The PDK used here is ASAP7 with modified .lib files: the timing, capacitance and power values were changed, while the .lef, .gds and wire RC files are unchanged. All results below are for the modified .lib, and differ from what the original PDK gives.

### config.mk
export PLATFORM = asap7
export DESIGN_NAME = sr_pq_ctrl
export DESIGN_NICKNAME = d
export VERILOG_FILES = /design/src/rtl/sr_pq_ctrl.sv
export SDC_FILE = /design/constraint.sdc
export NUM_CORES = 1
export LEC_CHECK = 0
export BC_NLDM_LIB_FILES = /design/modified/asap7sc7p5t_AO_RVT_FF_nldm_211120.lib /design/modified/asap7sc7p5t_INVBUF_RVT_FF_nldm_220122.lib /design/modified/asap7sc7p5t_OA_RVT_FF_nldm_211120.lib /design/modified/asap7sc7p5t_SIMPLE_RVT_FF_nldm_211120.lib /design/modified/asap7sc7p5t_SEQ_RVT_FF_nldm_220123.lib
export BUFFER_PORTS_ARGS = -buffer_cell BUFx2_ASAP7_75t_R
export CAP_MARGIN = 20
export CORE_MARGIN = 0.75
export CORE_UTILIZATION = 43
export CORNER = BC
export CTS_BUF_LIST = BUFx8_ASAP7_75t_R
export DETAILED_ROUTE_END_ITERATION = 7
export HOLD_SLACK_MARGIN = 15.0
export PLACE_DENSITY = 0.87
export SETUP_SLACK_MARGIN = 2.0
export SLEW_MARGIN = 30
export SYNTH_ARGS = -nofsm -noshare
export SYNTH_HDL_FRONTEND = slang
export SYNTH_SLANG_ARGS = --single-unit
### constraint.sdc
# times in ps, capacitances in fF
create_clock -name clk -period 260 [get_ports clk]
set_input_delay 13 -clock clk [delete_from_list [all_inputs] [get_ports clk]]
set_output_delay 13 -clock clk [all_outputs]
set_load 0.5 [all_outputs]
### src/rtl/sr_pq_ctrl.sv
// rtl/sr_pq_ctrl.sv - front-end controller for the shift-register priority queue stage array
//
// Purpose:
//   Turns valid/ready push and pop handshakes into the single-cycle push/pop/kvi
//   broadcast consumed by every stage, tracks occupancy, serves the head item,
//   bypasses a push straight to a same-cycle pop when the pushed key would be the
//   new minimum, and runs a drain-flush sequence.
//
// Optional feature macro: SR_PQ_CTRL_STATS_EN (statistics counters; tied to 0 when undefined).
//
// Ports:
//   clk, rst                         clock, synchronous active-high reset (shared with stage array)
//   push_valid/push_ready/push_kv    push handshake and item
//   pop_valid/pop_ready/pop_kv       pop handshake and popped item (valid in the accept cycle)
//   head_kv                          stage 0 kv (current minimum)
//   st_push/st_pop/st_kvi            broadcast to the stage array
//   flush_req                        drain request (level)
//   drain_valid/flush_done           drained item strobe, drain-complete pulse
//   count/full/empty                 occupancy
//   stat_push/stat_pop/stat_byp/stat_hwm  16-bit saturating statistics

module sr_pq_ctrl #(
  parameter int KW    = 4,
  parameter int VW    = 4,
  parameter int DEPTH = 8
) (
  input  logic                       clk,
  input  logic                       rst,
  input  logic                       push_valid,
  output logic                       push_ready,
  input  logic [KW+VW-1:0]           push_kv,
  input  logic                       pop_valid,
  output logic                       pop_ready,
  output logic [KW+VW-1:0]           pop_kv,
  input  logic [KW+VW-1:0]           head_kv,
  output logic                       st_push,
  output logic                       st_pop,
  output logic [KW+VW-1:0]           st_kvi,
  input  logic                       flush_req,
  output logic                       drain_valid,
  output logic                       flush_done,
  output logic [$clog2(DEPTH+1)-1:0] count,
  output logic                       full,
  output logic                       empty,
  output logic [15:0]                stat_push,
  output logic [15:0]                stat_pop,
  output logic [15:0]                stat_byp,
  output logic [15:0]                stat_hwm
);

  localparam int W  = KW + VW;
  localparam int CW = $clog2(DEPTH + 1);

  typedef enum logic [0:0] {S_RUN, S_FLUSH} state_t;

  state_t        state, state_n;
  logic [CW-1:0] count_r, count_n;
  logic          flush_pend, flush_pend_n;
  logic          pf, of, byp;

  assign count = count_r;
  assign full  = (count_r == CW'(DEPTH));
  assign empty = (count_r == '0);

  always_ff @(posedge clk) begin
    if (rst) begin
      state      <= S_RUN;
      count_r    <= '0;
      flush_pend <= 1'b0;
    end else begin
      state      <= state_n;
      count_r    <= count_n;
      flush_pend <= flush_pend_n;
    end
  end

  always_comb begin
    state_n      = state;
    count_n      = count_r;
    flush_pend_n = flush_pend;
    push_ready   = 1'b0;
    pop_ready    = 1'b0;
    pop_kv       = '0;
    st_push      = 1'b0;
    st_pop       = 1'b0;
    st_kvi       = '0;
    drain_valid  = 1'b0;
    flush_done   = 1'b0;
    pf           = 1'b0;
    of           = 1'b0;
    byp          = 1'b0;
    case (state)
      S_RUN: begin
        // A full queue still accepts a push when a pop retires an item in the same cycle;
        // an empty queue still accepts a pop when a push supplies the item (bypass).
        push_ready = !full || (pop_valid && !empty);
        pop_ready  = !empty || push_valid;
        pf         = push_valid && push_ready;
        of         = pop_valid && pop_ready;
        // Strictly smaller key would become the new head, so hand it straight back.
        // Equal keys go through the array so the older item leaves first.
        byp = pf && of && (empty || (push_kv[W-1:VW] < head_kv[W-1:VW]));
        if (byp) begin
          pop_kv = push_kv;
        end else begin
          st_push = pf;
          st_pop  = of;
          st_kvi  = pf ? push_kv : '0;
          if (of) pop_kv = head_kv;
        end
        if (pf && !of)      count_n = count_r + CW'(1);
        else if (of && !pf) count_n = count_r - CW'(1);
        // A request seen during a busy cycle is remembered and honoured on the next idle cycle.
        if (flush_req || flush_pend) begin
          if (pf || of) begin
            flush_pend_n = 1'b1;
          end else begin
            flush_pend_n = 1'b0;
            state_n      = S_FLUSH;
          end
        end
      end
      S_FLUSH: begin
        if (count_r != '0) begin
          st_pop      = 1'b1;
          drain_valid = 1'b1;
          pop_kv      = head_kv;
          count_n     = count_r - CW'(1);
        end else begin
          flush_done = 1'b1;
          state_n    = S_RUN;
        end
      end
      default: state_n = S_RUN;
    endcase
  end

`ifdef SR_PQ_CTRL_STATS_EN
  logic [15:0] stat_push_r, stat_pop_r, stat_byp_r, stat_hwm_r;

  always_ff @(posedge clk) begin
    if (rst) begin
      stat_push_r <= '0;
      stat_pop_r  <= '0;
      stat_byp_r  <= '0;
      stat_hwm_r  <= '0;
    end else begin
      if (pf && stat_push_r != 16'hFFFF) stat_push_r <= stat_push_r + 16'd1;
      if (of && stat_pop_r  != 16'hFFFF) stat_pop_r  <= stat_pop_r  + 16'd1;
      if (byp && stat_byp_r != 16'hFFFF) stat_byp_r  <= stat_byp_r  + 16'd1;
      if (16'(count_n) > stat_hwm_r)     stat_hwm_r  <= 16'(count_n);
    end
  end

  assign stat_push = stat_push_r;
  assign stat_pop  = stat_pop_r;
  assign stat_byp  = stat_byp_r;
  assign stat_hwm  = stat_hwm_r;
`else
  assign stat_push = '0;
  assign stat_pop  = '0;
  assign stat_byp  = '0;
  assign stat_hwm  = '0;
`endif

endmodule
### asap7_excerpts/config.mk
# Some lines of asap7/config.mk
# The design's config.mk overrides what is set with ?=.
export DONT_USE_CELLS          = *x1p*_ASAP7* *xp*_ASAP7*
export DONT_USE_CELLS          += SDF* ICG*
export PLACE_DENSITY ?= 0.60
export MIN_ROUTING_LAYER       ?= M2
export MIN_CLK_ROUTING_LAYER   ?= M4
export MAX_ROUTING_LAYER       ?= M7
### asap7_excerpts/tech.lef
# Some lines of asap7/lef/asap7_tech_1x_201209.lef
LAYER M2
  TYPE ROUTING ;
  DIRECTION HORIZONTAL ;
  WIDTH 0.018 ;
  PITCH 0.045 0.036 ;
END M2
LAYER M3
  TYPE ROUTING ;
  DIRECTION VERTICAL ;
  PITCH 0.036 ;
  WIDTH 0.018 ;
END M3
LAYER M4
  TYPE ROUTING ;
  DIRECTION HORIZONTAL ;
  PITCH 0.048 ;
  WIDTH 0.024 ;
END M4
LAYER M5
  TYPE ROUTING ;
  DIRECTION VERTICAL ;
  PITCH 0.048 ;
  WIDTH 0.024 ;
END M5
LAYER M6
  TYPE ROUTING ;
  DIRECTION HORIZONTAL ;
  PITCH 0.064 ;
  WIDTH 0.032 ;
END M6
LAYER M7
  TYPE ROUTING ;
  DIRECTION VERTICAL ;
  PITCH 0.064 ;
  WIDTH 0.032 ;
  TYPE ROUTING ;
  DIRECTION VERTICAL ;
END M7
# Some lines of asap7/lef/asap7sc7p5t_28_R_1x_220121a.lef
SITE asap7sc7p5t
  CLASS CORE ;
  SIZE 0.054 BY 0.270 ;
END asap7sc7p5t
### asap7_excerpts/setRC.tcl
# Some lines of asap7/setRC.tcl
# Resistance in kohm and capacitance in fF, per um of wire. Final timing uses extracted values instead.
set_layer_rc -layer M2 -resistance 4.62311E-02 -capacitance 1.84542E-01
set_layer_rc -layer M3 -resistance 3.63251E-02 -capacitance 1.53955E-01
set_layer_rc -layer M4 -resistance 2.03083E-02 -capacitance 1.89434E-01
set_layer_rc -layer M5 -resistance 1.93005E-02 -capacitance 1.71593E-01
set_layer_rc -layer M6 -resistance 1.18619E-02 -capacitance 1.76146E-01
set_layer_rc -layer M7 -resistance 1.25311E-02 -capacitance 1.47030E-01
set_wire_rc -signal -resistance 3.23151E-02 -capacitance 1.73323E-01
set_wire_rc -clock -resistance 5.13971E-02 -capacitance 1.44549E-01
### asap7_excerpts/modified/cells.lib
/* Modified .lib (not the original ASAP7 values) */
/* Excerpt of the modified library that the flow read. It holds, for a selection of cell families,
   the type with the most instances after synthesis of run 1. It also covers part of the worst setup
   path after synthesis of run 1. Delay tables are given for some arcs of that path, cut to the rows
   and columns near its slews and loads. The other tables are samples, cut to their first index
   points. Units and nominal conditions, the same in each file, are given once. Other cells,
   attributes and tables are omitted. */
/* /design/modified/asap7sc7p5t_AO_RVT_FF_nldm_211120.lib (modified) */
library (asap7sc7p5t_AO_RVT_FF_nldm_211120) {
  delay_model : table_lookup;
  capacitive_load_unit (1,ff);
  leakage_power_unit : "1pW";
  time_unit : "1ps";
  voltage_unit : "1V";
  nom_voltage : 0.77;
  lu_table_template (delay_template_7x7_x1) {
    variable_1 : input_net_transition;
    variable_2 : total_output_net_capacitance;
  }
  cell (AO32x1_ASAP7_75t_R) {
    area : 0.11664;
    leakage_power () {
      value : 103.743;
    }
    pin (Y) {
      direction : output;
      function : "(A1 * A2 * A3) + (B1 * B2)";
      timing () {
        related_pin : "A1";
        timing_sense : positive_unate;
        timing_type : combinational;
        cell_rise (delay_template_7x7_x1) {
          index_1 ("5, 10");
          index_2 ("0.72, 1.44, 2.88");
          values ( \
            "17.9376, 20.8003, 25.6767", \
            "19.386, 22.2423, 27.1273" \
          );
        }
      }
    }
    pin (A1) {
      direction : input;
      capacitance : 0.572611;
    }
    pin (A2) {
      direction : input;
      capacitance : 0.483829;
    }
    pin (A3) {
      direction : input;
      capacitance : 0.532971;
    }
    pin (B1) {
      direction : input;
      capacitance : 0.500486;
    }
    pin (B2) {
      direction : input;
      capacitance : 0.456382;
    }
  }
}
/* /design/modified/asap7sc7p5t_INVBUF_RVT_FF_nldm_220122.lib (modified) */
library (asap7sc7p5t_INVBUF_RVT_FF_nldm_211120) {
  lu_table_template (delay_template_7x7_x1) {
    variable_1 : input_net_transition;
    variable_2 : total_output_net_capacitance;
  }
  power_lut_template (power_template_7x7_x1) {
    variable_1 : input_transition_time;
    variable_2 : total_output_net_capacitance;
  }
  cell (BUFx2_ASAP7_75t_R) {
    area : 0.0729;
    leakage_power () {
      value : 94.8067;
    }
    pin (Y) {
      direction : output;
      function : "A";
      internal_power () {
        related_pin : "A";
        rise_power (power_template_7x7_x1) {
          index_1 ("5, 10, 20");
          index_2 ("1.44, 2.88");
          values ( \
            "0.153209, 0.160201", \
            "0.148623, 0.154711", \
            "0.144729, 0.148983" \
          );
        }
      }
    }
    pin (A) {
      direction : input;
      capacitance : 0.4097;
    }
  }
  cell (BUFx3_ASAP7_75t_R) {
    area : 0.08748;
    pin (Y) {
      direction : output;
      function : "A";
      timing () {
        related_pin : "A";
        timing_sense : positive_unate;
        timing_type : combinational;
        cell_rise (delay_template_7x7_x1) {
          index_1 ("5, 10");
          index_2 ("1.44, 2.88");
          values ( \
            "16.2387, 18.579", \
            "18.3789, 20.6886" \
          );
        }
      }
    }
    pin (A) {
      direction : input;
      capacitance : 0.492394;
    }
  }
  cell (INVx1_ASAP7_75t_R) {
    area : 0.04374;
    leakage_power () {
      value : 48.5981;
    }
    pin (Y) {
      direction : output;
      function : "!A";
      timing () {
        related_pin : "A";
        timing_sense : negative_unate;
        timing_type : combinational;
        cell_rise (delay_template_7x7_x1) {
          index_1 ("5, 10, 20");
          index_2 ("0.72, 1.44, 2.88");
          values ( \
            "8.59726, 11.8663, 18.2675", \
            "11.0438, 14.6499, 21.0223", \
            "14.5062, 19.2962, 26.8441" \
          );
        }
      }
    }
    pin (A) {
      direction : input;
      capacitance : 0.499113;
    }
  }
}
/* /design/modified/asap7sc7p5t_OA_RVT_FF_nldm_211120.lib (modified) */
library (asap7sc7p5t_OA_RVT_FF_nldm_211120) {
  lu_table_template (delay_template_7x7_x1) {
    variable_1 : input_net_transition;
    variable_2 : total_output_net_capacitance;
  }
  cell (OA211x2_ASAP7_75t_R) {
    area : 0.11664;
    leakage_power () {
      value : 112.067;
    }
    pin (Y) {
      direction : output;
      function : "(A1 * B * C) + (A2 * B * C)";
      timing () {
        related_pin : "A1";
        timing_sense : positive_unate;
        timing_type : combinational;
        cell_rise (delay_template_7x7_x1) {
          index_1 ("10, 20");
          index_2 ("1.44, 2.88, 5.76");
          values ( \
            "20.5709, 23.3318, 28.071", \
            "23.277, 26.1049, 30.8262" \
          );
        }
      }
    }
    pin (A1) {
      direction : input;
      capacitance : 0.454579;
    }
    pin (A2) {
      direction : input;
      capacitance : 0.479152;
    }
    pin (B) {
      direction : input;
      capacitance : 0.367094;
    }
    pin (C) {
      direction : input;
      capacitance : 0.375699;
    }
  }
}
/* /design/modified/asap7sc7p5t_SIMPLE_RVT_FF_nldm_211120.lib (modified) */
library (asap7sc7p5t_SIMPLE_RVT_FF_nldm_250407) {
  lu_table_template (delay_template_7x7) {
    variable_1 : input_net_transition;
    variable_2 : total_output_net_capacitance;
  }
  power_lut_template (power_template_7x7) {
    variable_1 : input_transition_time;
    variable_2 : total_output_net_capacitance;
  }
  cell (AND2x4_ASAP7_75t_R) {
    area : 0.1458;
    cell_leakage_power : 217.512;
    leakage_power () {
      value : 217.512;
    }
    pin (Y) {
      direction : output;
      function : "(A * B)";
      internal_power () {
        related_pin : "B";
        rise_power (power_template_7x7) {
          index_1 ("5, 10, 20");
          index_2 ("2.88, 5.76");
          values ( \
            "0.85413, 0.882951", \
            "0.841518, 0.869091", \
            "0.82688, 0.845907" \
          );
        }
      }
    }
    pin (A) {
      direction : input;
      capacitance : 0.959047;
    }
    pin (B) {
      direction : input;
      capacitance : 0.924205;
    }
  }
  cell (AND3x1_ASAP7_75t_R) {
    area : 0.08748;
    pin (Y) {
      direction : output;
      function : "(A * B * C)";
      timing () {
        related_pin : "A";
        timing_sense : positive_unate;
        timing_type : combinational;
        cell_rise (delay_template_7x7) {
          index_1 ("10, 20, 40");
          index_2 ("0.72, 1.44, 2.88");
          values ( \
            "29.951, 34.4343, 42.1207", \
            "34.3346, 38.8414, 46.5521", \
            "40.2395, 44.7914, 52.7008" \
          );
        }
      }
    }
    pin (A) {
      direction : input;
      capacitance : 0.555324;
    }
    pin (B) {
      direction : input;
      capacitance : 0.52058;
    }
    pin (C) {
      direction : input;
      capacitance : 0.548604;
    }
  }
  cell (NAND2x1_ASAP7_75t_R) {
    area : 0.08748;
    cell_leakage_power : 83.9762;
    leakage_power () {
      value : 83.9762;
    }
    pin (Y) {
      direction : output;
      function : "(!A) + (!B)";
      timing () {
        related_pin : "A";
        timing_sense : negative_unate;
        timing_type : combinational;
        cell_rise (delay_template_7x7) {
          index_1 ("5, 10, 20");
          index_2 ("0.72, 1.44, 2.88");
          values ( \
            "8.14269, 10.2451, 14.3318", \
            "9.86368, 11.9786, 16.0931", \
            "12.909, 15.4254, 19.7022" \
          );
        }
      }
    }
    pin (A) {
      direction : input;
      capacitance : 1.02503;
    }
    pin (B) {
      direction : input;
      capacitance : 1.02652;
    }
  }
  cell (NOR2x1_ASAP7_75t_R) {
    area : 0.08748;
    cell_leakage_power : 44.4967;
    leakage_power () {
      value : 44.4967;
    }
    pin (Y) {
      direction : output;
      function : "(!A * !B)";
      timing () {
        related_pin : "A";
        timing_sense : negative_unate;
        timing_type : combinational;
        cell_rise (delay_template_7x7) {
          index_1 ("5, 10");
          index_2 ("0.72, 1.44, 2.88");
          values ( \
            "11.5322, 14.743, 21.0228", \
            "13.6037, 16.9169, 23.2282" \
          );
        }
      }
    }
    pin (A) {
      direction : input;
      capacitance : 0.762608;
    }
    pin (B) {
      direction : input;
      capacitance : 0.772933;
    }
  }
  cell (OR3x1_ASAP7_75t_R) {
    area : 0.08748;
    cell_leakage_power : 104.842;
    leakage_power () {
      value : 104.842;
    }
    pin (Y) {
      direction : output;
      function : "(A) + (B) + (C)";
      timing () {
        related_pin : "A";
        timing_sense : positive_unate;
        timing_type : combinational;
        cell_rise (delay_template_7x7) {
          index_1 ("5, 10, 20");
          index_2 ("0.72, 1.44, 2.88");
          values ( \
            "9.58611, 11.5835, 15.3272", \
            "10.9365, 12.9364, 16.6873", \
            "12.7811, 14.8097, 18.612" \
          );
        }
      }
    }
    pin (A) {
      direction : input;
      capacitance : 0.529493;
    }
    pin (B) {
      direction : input;
      capacitance : 0.496681;
    }
    pin (C) {
      direction : input;
      capacitance : 0.523477;
    }
  }
  cell (TIELOx1_ASAP7_75t_R) {
    area : 0.04374;
    cell_leakage_power : 2.22372;
    leakage_power () {
      value : 2.22372;
    }
    pin (L) {
      direction : output;
      function : "0";
    }
  }
  cell (XNOR2x2_ASAP7_75t_R) {
    area : 0.16038;
    cell_leakage_power : 158.996;
    leakage_power () {
      value : 158.996;
    }
    pin (Y) {
      direction : output;
      function : "(A * B) + (!A * !B)";
      timing () {
        related_pin : "A";
        timing_sense : non_unate;
        timing_type : combinational;
        cell_rise (delay_template_7x7) {
          index_1 ("5, 10");
          index_2 ("1.44, 2.88, 5.76");
          values ( \
            "24.0529, 26.6831, 31.4053", \
            "25.3932, 28.0297, 32.747" \
          );
        }
      }
    }
    pin (A) {
      direction : input;
      capacitance : 0.909082;
    }
    pin (B) {
      direction : input;
      capacitance : 0.852046;
    }
  }
}
/* /design/modified/asap7sc7p5t_SEQ_RVT_FF_nldm_220123.lib (modified) */
library (asap7sc7p5t_SEQ_RVT_FF_nldm_220123) {
  lu_table_template (delay_template_7x7) {
    variable_1 : input_net_transition;
    variable_2 : total_output_net_capacitance;
  }
  power_lut_template (passive_power_template_7x1) {
    variable_1 : input_transition_time;
  }
  cell (DFFHQNx1_ASAP7_75t_R) {
    area : 0.2916;
    leakage_power () {
      value : 161.247;
    }
    pin (QN) {
      direction : output;
      function : "IQN";
      timing () {
        related_pin : "CLK";
        timing_sense : non_unate;
        timing_type : rising_edge;
        cell_rise (delay_template_7x7) {
          index_1 ("5, 10");
          index_2 ("0.72, 1.44");
          values ( \
            "39.4932, 43.3909", \
            "41.3335, 45.1846" \
          );
        }
      }
    }
    pin (CLK) {
      direction : input;
      capacitance : 0.401948;
      internal_power () {
        when : "(!D * !QN)";
        fall_power (passive_power_template_7x1) {
          index_1 ("5, 10");
          values ( \
            "0.620447, 0.615439" \
          );
        }
      }
    }
    pin (D) {
      direction : input;
      capacitance : 0.478439;
    }
    ff (IQN,IQNN) {
      clocked_on : "CLK";
      next_state : "!D";
    }
  }
}
The following results are with the modified .lib, not the original.
Yosys cells after proc, flatten, opt, wreduce, memory -nomap -nowiden
Cells that the tools add are included.
{"block": "totals", "regBits": 6, "in_bits": 21, "out_inout_bits": 92, "wordCells": 55}
{"block": "op_classes", "addsub": 2, "magnitude_cmp": 1, "eq_ne": 3, "muxes": 25, "bitwise": 1, "reduce_logical": 20}
{"operator": "8-bit 2-to-1 mux", "n": 6}
{"operator": "8-bit case mux with 2 select lines", "n": 1}
{"operator": "1-bit 2-to-1 mux", "n": 12}
{"operator": "4-bit 2-to-1 mux", "n": 3}
{"operator": "4-bit case mux with 2 select lines", "n": 1}
{"operator": "1-bit logical AND", "n": 7}
{"operator": "1-bit logical OR", "n": 5}
{"operator": "4-bit by 1-bit adder with 4-bit output, second input constant", "n": 1}
{"operator": "4-bit == test, second input constant", "n": 1}
{"operator": "1-bit zero test", "n": 4}
{"operator": "4-bit zero test", "n": 1}
{"operator": "4-bit less-than comparator", "n": 1}
{"operator": "1-bit case mux with 2 select lines", "n": 2}
{"operator": "2-bit AND reduction", "n": 2}
{"operator": "4-bit nonzero test", "n": 1}
{"operator": "4-bit by 1-bit subtractor with 4-bit output, second input constant", "n": 1}
{"operator": "3-bit != test, second input constant", "n": 1}
{"operator": "2-bit by 1-bit != test with 1-bit output, second input constant", "n": 1}
{"operator": "1-bit NOT", "n": 1}

Logic depth before layout (Yosys ltp)
Gate-level depths: netlist of run 1.
{"block": "depth", "ltp_word": 10, "mapped_depth": 9, "mapped_depth_nobuf": 7}

Worst setup path after synthesis of run 1
OpenSTA, ideal clock, no wires.
{"block": "synth_path", "kind": "register -> register", "startpoint": "reg state", "endpoint": "reg count_r[2] (netlist: count[2])", "setup_time_ps": 17.6, "arrival_ps": 212.5, "t_required_ps": 242.4, "path_slack_ps": 29.9, "path_stages_with_launch": 8, "n_path_buf": 3, "period_less_slack_ps": 230.1, "cell_sequence": "DFFHQNx1 -> BUFx2 -> AND3x1 -> BUFx6f -> AND2x4 -> AND3x1 -> OA211x2 -> BUFx3"}
{"block": "synth_via", "elab_chain_len": 3, "word_cells_on_any_way": 5, "cone_classes": "eq/ne: 2; mux: 1; bitwise: 1; reduce/logical: 1"}
{"element": "from (decl)", "line": "56", "source": "state_t state, state_n;"}
{"element": "from (signal assigned)", "line": "71", "source": "state <= state_n;"}
{"element": "1-bit NOT (no line)"}
{"element": "3-bit != test (no line)"}
{"element": "2-bit AND reduction (no line)"}
{"element": "to (signal assigned)", "line": "72", "source": "count_r <= count_n;"}
{"element": "to (decl)", "line": "57", "source": "logic [CW-1:0] count_r, count_n;"}
Several ways; a longest one is shown, not always the timed one.
A chain may end at the register's enable or synchronous reset.

Final worst setup path of run 1
{"block": "layout_path", "startpoint": "reg count_r[1] (netlist: count[1])", "endpoint": "out st_kvi[5]"}
{"block": "layout_via", "elab_chain_len": 9, "word_cells_on_any_way": 15, "cone_classes": "eq/ne: 1; mux: 3; reduce/logical: 11"}
{"element": "4-bit zero test", "line": "63", "source": "assign empty = (count_r == '0);"}
{"element": "1-bit zero test", "line": "96, 97"}
{"element": "1-bit logical AND", "line": "96", "source": "push_ready = !full || (pop_valid && !empty);"}
{"element": "1-bit logical OR", "line": "96"}
{"element": "1-bit logical AND", "line": "98", "source": "pf = push_valid && push_ready;"}
{"element": "1-bit logical AND (2 in a row)", "line": "102", "source": "byp = pf && of && (empty || (push_kv[W-1:VW] < head_kv[W-1:VW]));"}
{"element": "8-bit 2-to-1 mux (*)", "line": "103", "source": "if (byp) begin"}
{"element": "8-bit 2-to-1 mux (*)", "line": "92", "source": "case (state)"}
{"element": "to (decl)", "line": "38", "source": "output logic [KW+VW-1:0] st_kvi,"}
Mark *: on every way between the ends. The rest lies on a longest branch, timed or not.

Use of the excerpt's cells after synthesis of run 1
{"lib_cell": "BUFx2", "n": 67, "area_um2": 4.884}
{"lib_cell": "INVx1", "n": 12, "area_um2": 0.525}
{"lib_cell": "AND2x4", "n": 10, "area_um2": 1.458}
{"lib_cell": "AO32x1", "n": 9, "area_um2": 1.050}
{"lib_cell": "DFFHQNx1", "n": 6, "area_um2": 1.750}
{"lib_cell": "AND3x1", "n": 5, "area_um2": 0.437}
{"lib_cell": "OA211x2", "n": 3, "area_um2": 0.350}
{"lib_cell": "NAND2x1", "n": 3, "area_um2": 0.262}
{"lib_cell": "NOR2x1", "n": 3, "area_um2": 0.262}
{"lib_cell": "OR3x1", "n": 3, "area_um2": 0.262}
{"lib_cell": "XNOR2x2", "n": 2, "area_um2": 0.321}
{"lib_cell": "BUFx3", "n": 2, "area_um2": 0.175}
{"lib_cell": "TIELOx1", "n": 1, "area_um2": 0.044}
{"lib_cell": "types not in the excerpt (26)", "n": 47, "area_um2": 6.328}
{"lib_cell": "total", "n": 173, "area_um2": 18.108}

Cell delays on the worst setup path before layout of run 1
OpenSTA, ideal clock, no wires.
{"block": "synth_launch", "kind": "register -> register", "launch_clock_arrival_ps": 0.0}
{"lib_cell": "DFFHQNx1", "arc": "CLK->QN", "edges": "rise->rise", "in_slew_ps": 0.0, "load_cap_fF": 0.41, "arc_delay_ps": 36.0, "out_arrival_ps": 36.0}
{"lib_cell": "BUFx2", "arc": "A->Y", "edges": "rise->rise", "in_slew_ps": 12.3, "load_cap_fF": 4.50, "arc_delay_ps": 27.5, "out_arrival_ps": 63.4}
{"lib_cell": "AND3x1", "arc": "A->Y", "edges": "rise->rise", "in_slew_ps": 23.0, "load_cap_fF": 0.95, "arc_delay_ps": 36.6, "out_arrival_ps": 100.1}
{"lib_cell": "BUFx6f", "arc": "A->Y", "edges": "rise->rise", "in_slew_ps": 18.6, "load_cap_fF": 5.76, "arc_delay_ps": 23.3, "out_arrival_ps": 123.3}
{"lib_cell": "AND2x4", "arc": "B->Y", "edges": "rise->rise", "in_slew_ps": 13.2, "load_cap_fF": 1.01, "arc_delay_ps": 25.4, "out_arrival_ps": 148.8}
{"lib_cell": "AND3x1", "arc": "A->Y", "edges": "rise->rise", "in_slew_ps": 10.5, "load_cap_fF": 0.45, "arc_delay_ps": 28.5, "out_arrival_ps": 177.3}
{"lib_cell": "OA211x2", "arc": "A1->Y", "edges": "rise->rise", "in_slew_ps": 13.1, "load_cap_fF": 0.49, "arc_delay_ps": 19.6, "out_arrival_ps": 196.8}
{"lib_cell": "BUFx3", "arc": "A->Y", "edges": "rise->rise", "in_slew_ps": 7.4, "load_cap_fF": 0.48, "arc_delay_ps": 15.7, "out_arrival_ps": 212.5}
{"block": "synth_path_end", "arrival_ps": 212.5, "t_required_ps": 242.4, "path_slack_ps": 29.9}

The following results are with the modified .lib, not the original.
==> reports/qor.txt, run 1 <==
CLOCK NETWORK
------------------------------------------------------------------------------
Clock tree from TritonCTS .......................................         done
TritonCTS Sinks .................................................            6
Clock Root Buffer ............................................... BUFx8_ASAP7_75t_R
Clock-pin slew on the worst setup and hold paths ................        10 ps
CTS buffer count ................................................            3
Number of H-tree branching levels ...............................            1
Clock latency on the worst-skew pair ............................        44 ps
Max Root-Sink Buffers ...........................................            2

MIN PATH
------------------------------------------------------------------------------
Worst hold path class ...........................................    in -> reg

TIMING
------------------------------------------------------------------------------
Final period util ...............................................         1.03
Endpoints failing setup .........................................           17
RSZ-0062 raised after global routing ............................          yes
Achievable frequency ............................................     3730 MHz
Clock period minus final worst setup slack ......................       268 ps
Worst Setup Slack, final ........................................     -8.01 ps
Fin. Hold Viols .................................................            0
Slew headroom ...................................................        0.760
Transition time at the pin with the least slew margin ...........      76.7 ps
Final Slew Violations ...........................................            0
Worst clock skew ................................................     0.770 ps

SETUP PATH
------------------------------------------------------------------------------
Launching element type of the critical path .....................         flop
CP max-delay cell ............................................... DFFHQNx2_ASAP7_75t_R
Critical-path maximum fanout ....................................            5
Crit-path max cell delay ........................................        54 ps
Arrival time worst endpoint .....................................       255 ps
Cell Chain, Critical Path ....................................... NAND3x2 > OR2x6 > AND3x4 > OA31x2 > AND2x4 > BUFx6f
Crit-path leading delay family .................................. simple AND/OR/NAND/NOR gates
Worst Path Buf+Inv ..............................................            1
Capturing element type of the critical path ..................... primary output
Critical Path RT ................................................       247 ps
Crit path kind ..................................................   reg -> out

PLACE
------------------------------------------------------------------------------
Post-Place Setup Slack ..........................................      18.7 ps
Instance area at placement ......................................     19.5 µm²
Buffers on Ports ................................................           48
Last weighted congestion value of the routability-driven placer .        0.487
Detailed placement HPWL .........................................       314 µm

SYNTH
------------------------------------------------------------------------------
Share of flip-flops with an asynchronous set or reset ...........            0
Top post-synthesis cells by area ................................ BUFx2_ASAP7_75t_R, DFFHQNx1_ASAP7_75t_R, AND2x4_ASAP7_75t_R
Biggest area consumer among synthesized cells ................... BUFx2_ASAP7_75t_R
Part of the Yosys area used for sequential elements .............       0.0966
Synth unique cells ..............................................           39
Number of storage elements in the synthesis netlist .............            6
Synth warn ......................................................            1
Share of the synthesized area in the top cell type ..............        0.270
Most frequently used flop master after synthesis ................ DFFHQNx1_ASAP7_75t_R
Post-synthesis cell count .......................................          173
Post-synthesis instance area ....................................     18.1 µm²
Mean area per synthesized cell ..................................    0.105 µm²

FLOORPLAN
------------------------------------------------------------------------------
Total Die Area ..................................................     63.8 µm²
Site Rows .......................................................           23
Width of the chip ...............................................      7.99 µm
Core footprint ..................................................     40.2 µm²
Chip Height .....................................................      7.99 µm
I/O pin total ...................................................          113
Initial Util ....................................................        0.450

OUTCOME
------------------------------------------------------------------------------
Violated checks ................................................. setup timing
Result of the run ............................................... complete, but fails checks

DETAILED ROUTING
------------------------------------------------------------------------------
M4 wire length ..................................................        46 µm
Average wire length per cell after detail routing ...............      1.55 µm
Top routing layer in use ........................................           M5
M3 wirelength from detailed routing .............................       201 µm
Count of TritonRoute iterations in the first routing pass .......            2
Number of vias in the routed layout .............................         1448
WL final ........................................................       420 µm
Post-DRT Antenna Nets ...........................................            0
Via density .....................................................         5.34
M2 layer wirelength in the final routing ........................       124 µm
1st-iter DRT viols ..............................................           29
Drc violations ..................................................            0

CELLS AND AREA
------------------------------------------------------------------------------
FILL cells ......................................................          213
Leading cell types in the layout, fill and taps excluded ........ TIELOx1_ASAP7_75t_R, BUFx2_ASAP7_75t_R, BUFx3_ASAP7_75t_R
Cell area after layout ..........................................     22.2 µm²
Leading cell type in the layout, fill and taps excluded ......... TIELOx1_ASAP7_75t_R
Final net count .................................................          248
Area added between synthesis and finish .........................        22.5%
Number of diodes ................................................            0
Fraction of final layout cells sized beyond drive strength 1 ....        0.453

GRT
------------------------------------------------------------------------------
Grt total ovfl ..................................................            0
Pin count of the biggest net entering global routing ............           10
Global-route wire length before repair ..........................       639 µm
Via count of the first global-routing pass ......................         1487
Global-route total usage across every layer .....................       0.0775

POWER
------------------------------------------------------------------------------
Pwr Density ..................................................... 14900 nW/µm²
Leakage power total .............................................      16.1 nW
Worst IR Drop VDD ...............................................    0.00354 V

FLOW RUN
------------------------------------------------------------------------------
Maximum Capacitance Violations ..................................            0

-- worst register-to-register path, stage by stage (launching register included) --
cell and delay (ps):
DFFHQNx1_ASAP7_75t_R 45, AND3x1_ASAP7_75t_R 64, AND2x4_ASAP7_75t_R 42, AND3x1_ASAP7_75t_R 31
OA211x2_ASAP7_75t_R 20
-- state kept, by name, indices dropped and copies added (netlist names) --
name / cells
count: 4
flush_pend: 1
state: 1
-- cell usage after synthesis (2+ instances only) --
cell type / count
BUFx2_ASAP7_75t_R: 67
INVx1_ASAP7_75t_R: 12
AND2x4_ASAP7_75t_R: 10
AO32x1_ASAP7_75t_R: 9
AO21x1_ASAP7_75t_R: 8
DFFHQNx1_ASAP7_75t_R: 6
AND2x2_ASAP7_75t_R: 5
AND3x1_ASAP7_75t_R: 5
BUFx6f_ASAP7_75t_R: 5
AO22x1_ASAP7_75t_R: 3
NAND2x1_ASAP7_75t_R: 3
NOR2x1_ASAP7_75t_R: 3
OA211x2_ASAP7_75t_R: 3
OR3x1_ASAP7_75t_R: 3
AND3x4_ASAP7_75t_R: 2
BUFx12f_ASAP7_75t_R: 2
BUFx3_ASAP7_75t_R: 2
OAI21x1_ASAP7_75t_R: 2
OR2x2_ASAP7_75t_R: 2
XNOR2x2_ASAP7_75t_R: 2
-- cells by family after synthesis --
logic type	count (synthesis)	share of synthesized area
buffers and inverters	93	0.405
AND/OR/NAND/NOR	37	0.242
flip-flops	6	0.0966
AO/OA/AOI/OAI	34	0.236
XOR/XNOR	2	0.0177
other	1	0.00242
-- final timing paths --
path | start | to | slack (ps) | cells after the start
max | count[1]$_SDFFE_PP0P_ | st_kvi[5] | -8 | 6
min | rst | state$_SDFF_PP0_ | 16 | 4
max reg2reg | state$_SDFF_PP0_ | count[2]$_SDFFE_PP0P_ | 51 | 4
min reg2reg | flush_pend$_SDFFE_PP0P_ | flush_pend$_SDFFE_PP0P_ | 60 | 2
-- repair_timing --
| item | in CTS | in global routing |
|---|---|---|
| gates resized for setup | 23 | 8 |
| cloned | 2 | 1 |
| setup buffers | 6 | 0 |
| endpoints found under the setup margin | 18 | 18 |
| hold endpoints to repair | 2 | 0 |
| pin swaps | 16 | 12 |
| hold buffers | 3 | 0 |
-- layer usage --
metal,global-route usage,vias to the layer above
M5,0.0588,0
M2,0.125,662
M3,0.164,161
M4,0.0317,70
M1,-,555
M7,0,-
M6,0,0
-- metrics by stage --
step | TNS, ps | hold WS, ps | std cells | utilization | power (mW)
detailed placement | 0 | 27.6 | 256 | 0.486 | 0.243
global placement | 0 | 27.6 | 256 | 0.486 | 0.241
finish | -79.2 | 16.1 | 271 | 0.551 | 0.330
floorplan | 0 | 6.36 | 236 | - | 0.238
global route | -189 | 18.6 | 271 | 0.551 | 0.344
CTS | -21.5 | 15.8 | 270 | 0.543 | 0.319
-- final cells by class --
cell class | instances | area (µm²) | share of cell area
multi-input cells | 76 | 9.49 | 0.428
repair buffers | 60 | 5.35 | 0.241
tie cells | 64 | 2.80 | 0.126
flip-flops and latches | 6 | 1.76 | 0.0796
well taps | 46 | 1.34 | 0.0605
clock buffers | 3 | 0.525 | 0.0237
inverters | 16 | 0.904 | 0.0408
-- report_power, final --
part	total, mW	switching, mW	leakage, nW	internal [mW]
registers	0.0514	0.00857	1.08	0.0428
logic	0.230	0.110	14.5	0.120
clock network	0.0477	0.0126	0.498	0.0351
(Power assumes the default switching activity.)
==> inputs of run 2 (changes only) <==
--- a/config.mk
+++ b/config.mk
@@ -5,6 +5,7 @@
 export SDC_FILE = /design/constraint.sdc
 export NUM_CORES = 1
 export LEC_CHECK = 0
+export ABC_AREA = 1
 export BC_NLDM_LIB_FILES = /design/modified/asap7sc7p5t_AO_RVT_FF_nldm_211120.lib /design/modified/asap7sc7p5t_INVBUF_RVT_FF_nldm_220122.lib /design/modified/asap7sc7p5t_OA_RVT_FF_nldm_211120.lib /design/modified/asap7sc7p5t_SIMPLE_RVT_FF_nldm_211120.lib /design/modified/asap7sc7p5t_SEQ_RVT_FF_nldm_220123.lib
 export BUFFER_PORTS_ARGS = -buffer_cell BUFx2_ASAP7_75t_R
 export CAP_MARGIN = 20
@@ -14,7 +15,7 @@
 export CTS_BUF_LIST = BUFx8_ASAP7_75t_R
 export DETAILED_ROUTE_END_ITERATION = 7
 export HOLD_SLACK_MARGIN = 15.0
-export PLACE_DENSITY = 0.87
+export PLACE_DENSITY = 0.88
 export SETUP_SLACK_MARGIN = 2.0
 export SLEW_MARGIN = 30
 export SYNTH_ARGS = -nofsm -noshare
The following results are with the modified .lib, not the original.
==> reports/qor.txt, run 2 <==
OUTCOME
------------------------------------------------------------------------------
Result of the run ...............................................    completed

TIMING
------------------------------------------------------------------------------
RSZ-0062 raised after global routing ............................          yes
Final Slew Violations ...........................................            0
Fin. Hold Viols .................................................            0
Setup Total Neg Slack ...........................................         0 ps
Transition time at the pin with the least slew margin ...........      47.3 ps
Final period util ...............................................        0.988
Achievable frequency ............................................     3890 MHz
Worst Setup Slack, final ........................................      3.05 ps
Endpoints failing setup .........................................            0
Clock period minus final worst setup slack ......................       257 ps
Slew headroom ...................................................        0.852
Worst clock skew ................................................     0.421 ps

DETAILED ROUTING
------------------------------------------------------------------------------
Post-DRT Antenna Nets ...........................................            0
WL final ........................................................       419 µm
M3 wirelength from detailed routing .............................       185 µm
1st-iter DRT viols ..............................................           14
Via density .....................................................         4.83
M2 layer wirelength in the final routing ........................       127 µm
Number of vias in the routed layout .............................         1537
Count of TritonRoute iterations in the first routing pass .......            2
Drc violations ..................................................            0
M4 wire length ..................................................        63 µm
Average wire length per cell after detail routing ...............      1.32 µm

SYNTH
------------------------------------------------------------------------------
Synth unique cells ..............................................           28
Most frequently used flop master after synthesis ................ DFFHQNx1_ASAP7_75t_R
Share of the synthesized area in the top cell type ..............        0.279
Simple-gate share of the synthesized area .......................        0.278
Most numerous cell in the Yosys netlist ......................... BUFx2_ASAP7_75t_R
Post-synthesis cell count .......................................          201
Synthesized-area fraction occupied by adder cells ...............      0.00728
Mean area per synthesized cell ..................................   0.0897 µm²
Share of flip-flops with an asynchronous set or reset ...........            0
Post-synthesis instance area ....................................     18.0 µm²
Number of storage elements in the synthesis netlist .............            6
Commonest cells in the synthesized netlist ...................... BUFx2_ASAP7_75t_R, INVx1_ASAP7_75t_R, NAND2x1_ASAP7_75t_R, OAI21x1_ASAP7_75t_R, NOR2x1_ASAP7_75t_R
Xor and xnor fraction of the mapped netlist area ................       0.0267
Fraction of the mapped netlist area in compound gates ...........        0.201
Synth warn ......................................................            1
Part of the Yosys area used for sequential elements .............       0.0970
Largest family of logic cells by synthesized area ............... buffers and inverters
Top post-synthesis cells by area ................................ BUFx2_ASAP7_75t_R, DFFHQNx1_ASAP7_75t_R, OAI21x1_ASAP7_75t_R
Biggest area consumer among synthesized cells ................... BUFx2_ASAP7_75t_R

CELLS AND AREA
------------------------------------------------------------------------------
Leading cell type in the layout, fill and taps excluded ......... TIELOx1_ASAP7_75t_R
Leading cell types in the layout, fill and taps excluded ........ TIELOx1_ASAP7_75t_R, BUFx3_ASAP7_75t_R, BUFx2_ASAP7_75t_R
Number of diodes ................................................            0
FILL cells ......................................................          246
Flip-flop count of the largest register after layout ............            4
Fraction of final layout cells sized beyond drive strength 1 ....        0.460
Area added between synthesis and finish .........................        32.7%
Final net count .................................................          295

PLACE
------------------------------------------------------------------------------
Post-Place Setup Slack ..........................................      26.4 ps
Buffers on Ports ................................................           48
Last weighted congestion value of the routability-driven placer .        0.506
Detailed placement HPWL .........................................       321 µm

SETUP PATH
------------------------------------------------------------------------------
Cell Chain, Critical Path ....................................... NAND3x2 > NOR2x2 > OAI21x1 > BUFx3 > NAND2x2 > NOR2x1 > BUFx3
R2R depth .......................................................            9
Source of the worst register-to-register timing path ............ count[2]$_SDFFE_PP0P_
Crit-path max cell delay ........................................        61 ps
Arrival time worst endpoint .....................................       244 ps
CP max-delay cell ............................................... DFFHQNx2_ASAP7_75t_R
Critical Path RT ................................................       247 ps
Crit path kind ..................................................   reg -> out
End of the worst register-to-register path ...................... count[2]$_SDFFE_PP0P_
Launching element type of the critical path .....................         flop
Crit path top cell by count ..................................... BUFx3_ASAP7_75t_R
Critical-path maximum fanout ....................................            6
Reg-to-reg setup timing slack ...................................        14 ps
Capturing element type of the critical path ..................... primary output

FLOW RUN
------------------------------------------------------------------------------
Maximum Capacitance Violations ..................................            0

GRT
------------------------------------------------------------------------------
Grt total ovfl ..................................................            0
Global-route wire length before repair ..........................       631 µm
Global-route total usage across every layer .....................       0.0794
Via count of the first global-routing pass ......................         1544
Pin count of the biggest net entering global routing ............           12

FLOORPLAN
------------------------------------------------------------------------------
Core footprint ..................................................     39.9 µm²
Width of the chip ...............................................      7.98 µm
Initial Util ....................................................        0.452
Site Rows .......................................................           23
Chip Height .....................................................      7.98 µm
I/O pin total ...................................................          113
Total Die Area ..................................................     63.6 µm²

CLOCK NETWORK
------------------------------------------------------------------------------
Max Root-Sink Buffers ...........................................            2
Clock Root Buffer ............................................... BUFx8_ASAP7_75t_R
Clock tree from TritonCTS .......................................         done
Clock latency on the worst-skew pair ............................        43 ps
Clock-pin slew on the worst setup and hold paths ................         9 ps
TritonCTS Sinks .................................................            6
CTS buffer count ................................................            3
Number of H-tree branching levels ...............................            1

POWER
------------------------------------------------------------------------------
Leakage power total .............................................      16.3 nW
Total chip power ................................................     0.350 mW
Worst IR Drop VDD ...............................................    0.00353 V
Pwr Density ..................................................... 14600 nW/µm²

MIN PATH
------------------------------------------------------------------------------
Start point of the worst min-delay path .........................    pop_valid
Worst hold path class ...........................................    in -> reg
Depth of the worst hold-timing path .............................            4
Worst Hold Endpoint ............................................. count[2]$_SDFFE_PP0P_

-- run 2: changes by cell type in the layout (fill, tap and decap cells not counted), sizes merged, moves of 3 or more --
cell   previous run  this run
OR2               3         8
NOR2              3        15
BUF              63        78
AO21              9         4
AOI21             1         5
OA21              1         7
AND2             15         3
AND3              7         1
OAI21             2        15
NAND2             3        19
INV              16        35
AO32              9         0
AO22              3         0
-- run 2: cell families after synthesis --
family / after synthesis
other: 1
DFF: 6
adders and majority gates: 1
AOI/OAI and AO/OA: 33
xor gates and xnor gates: 3
buffers and inverters: 106
and+or+nand+nor: 51
-- run 2: per-stage QoR --
step / util / hold WS (ps) / cell area (µm²) / cells
floorplan: - / 6.36 / 20.8 / 264
global placement: 0.514 / 27.9 / 20.5 / 289
detailed placement: 0.514 / 27.8 / 20.5 / 289
CTS: 0.583 / 21.1 / 23.3 / 314
global route: 0.600 / 23.8 / 23.9 / 318
finish: 0.600 / 21.8 / 23.9 / 318
-- run 2: layout make-up --
class | count | area, µm² | share of cell area
tap | 46 | 1.34 | 0.0560
timing repair buffer | 75 | 6.15 | 0.257
sequential | 6 | 1.82 | 0.0761
tie | 64 | 2.80 | 0.117
inverter | 35 | 1.76 | 0.0737
multi-input combinational | 89 | 9.54 | 0.398
clock buffer | 3 | 0.525 | 0.0219
-- run 2: how the worst max path moves through the flow --
stage / start / end / slack [ps]
after floorplan: count[2]$_SDFFE_PP0P_ / count[2]$_SDFFE_PP0P_ / 46
after global placement: count[2]$_SDFFE_PP0P_ / st_pop / 29
after detailed placement: count[2]$_SDFFE_PP0P_ / st_pop / 26
after CTS: count[2]$_SDFFE_PP0P_ / pop_kv[7] / 0.7
after global routing: count[2]$_SDFFE_PP0P_ / st_kvi[0] / -9
final: count[2]$_SDFFE_PP0P_ / st_kvi[0] / 3
-- run 2: critical path, delay by kind of cell, from the launching register on --
kind	cells	cell delay [ps]
buf+inv	2	48
compound gates	1	20
simple gates	4	69
flops	1	61
-- run 2: report_power, final --
part | switching (mW) | internal [mW]
Clock | 0.0115 | 0.0351
Sequential | 0.0170 | 0.0445
Combinational | 0.119 | 0.122
Total | 0.148 | 0.202
-- run 2: repair_timing --
action | in CTS | in global routing
pin swaps | 5 | 2
cloned | 2 | 0
setup endpoints to repair | 18 | 18
hold buffers | 4 | 0
endpoints found under the hold margin | 4 | 0
resized for setup | 13 | 20
setup buffers | 16 | 4
-- run 2: routing by layer --
metal / global-route usage / vias to the layer above / share of wire
M6: 0 / 0 / 0
M4: 0.0317 / 53 / 0.15
M3: 0.163 / 139 / 0.44
M1: - / 620 / -
M5: 0.0457 / 0 / 0.10
M7: 0 / - / 0
M2: 0.148 / 725 / 0.30
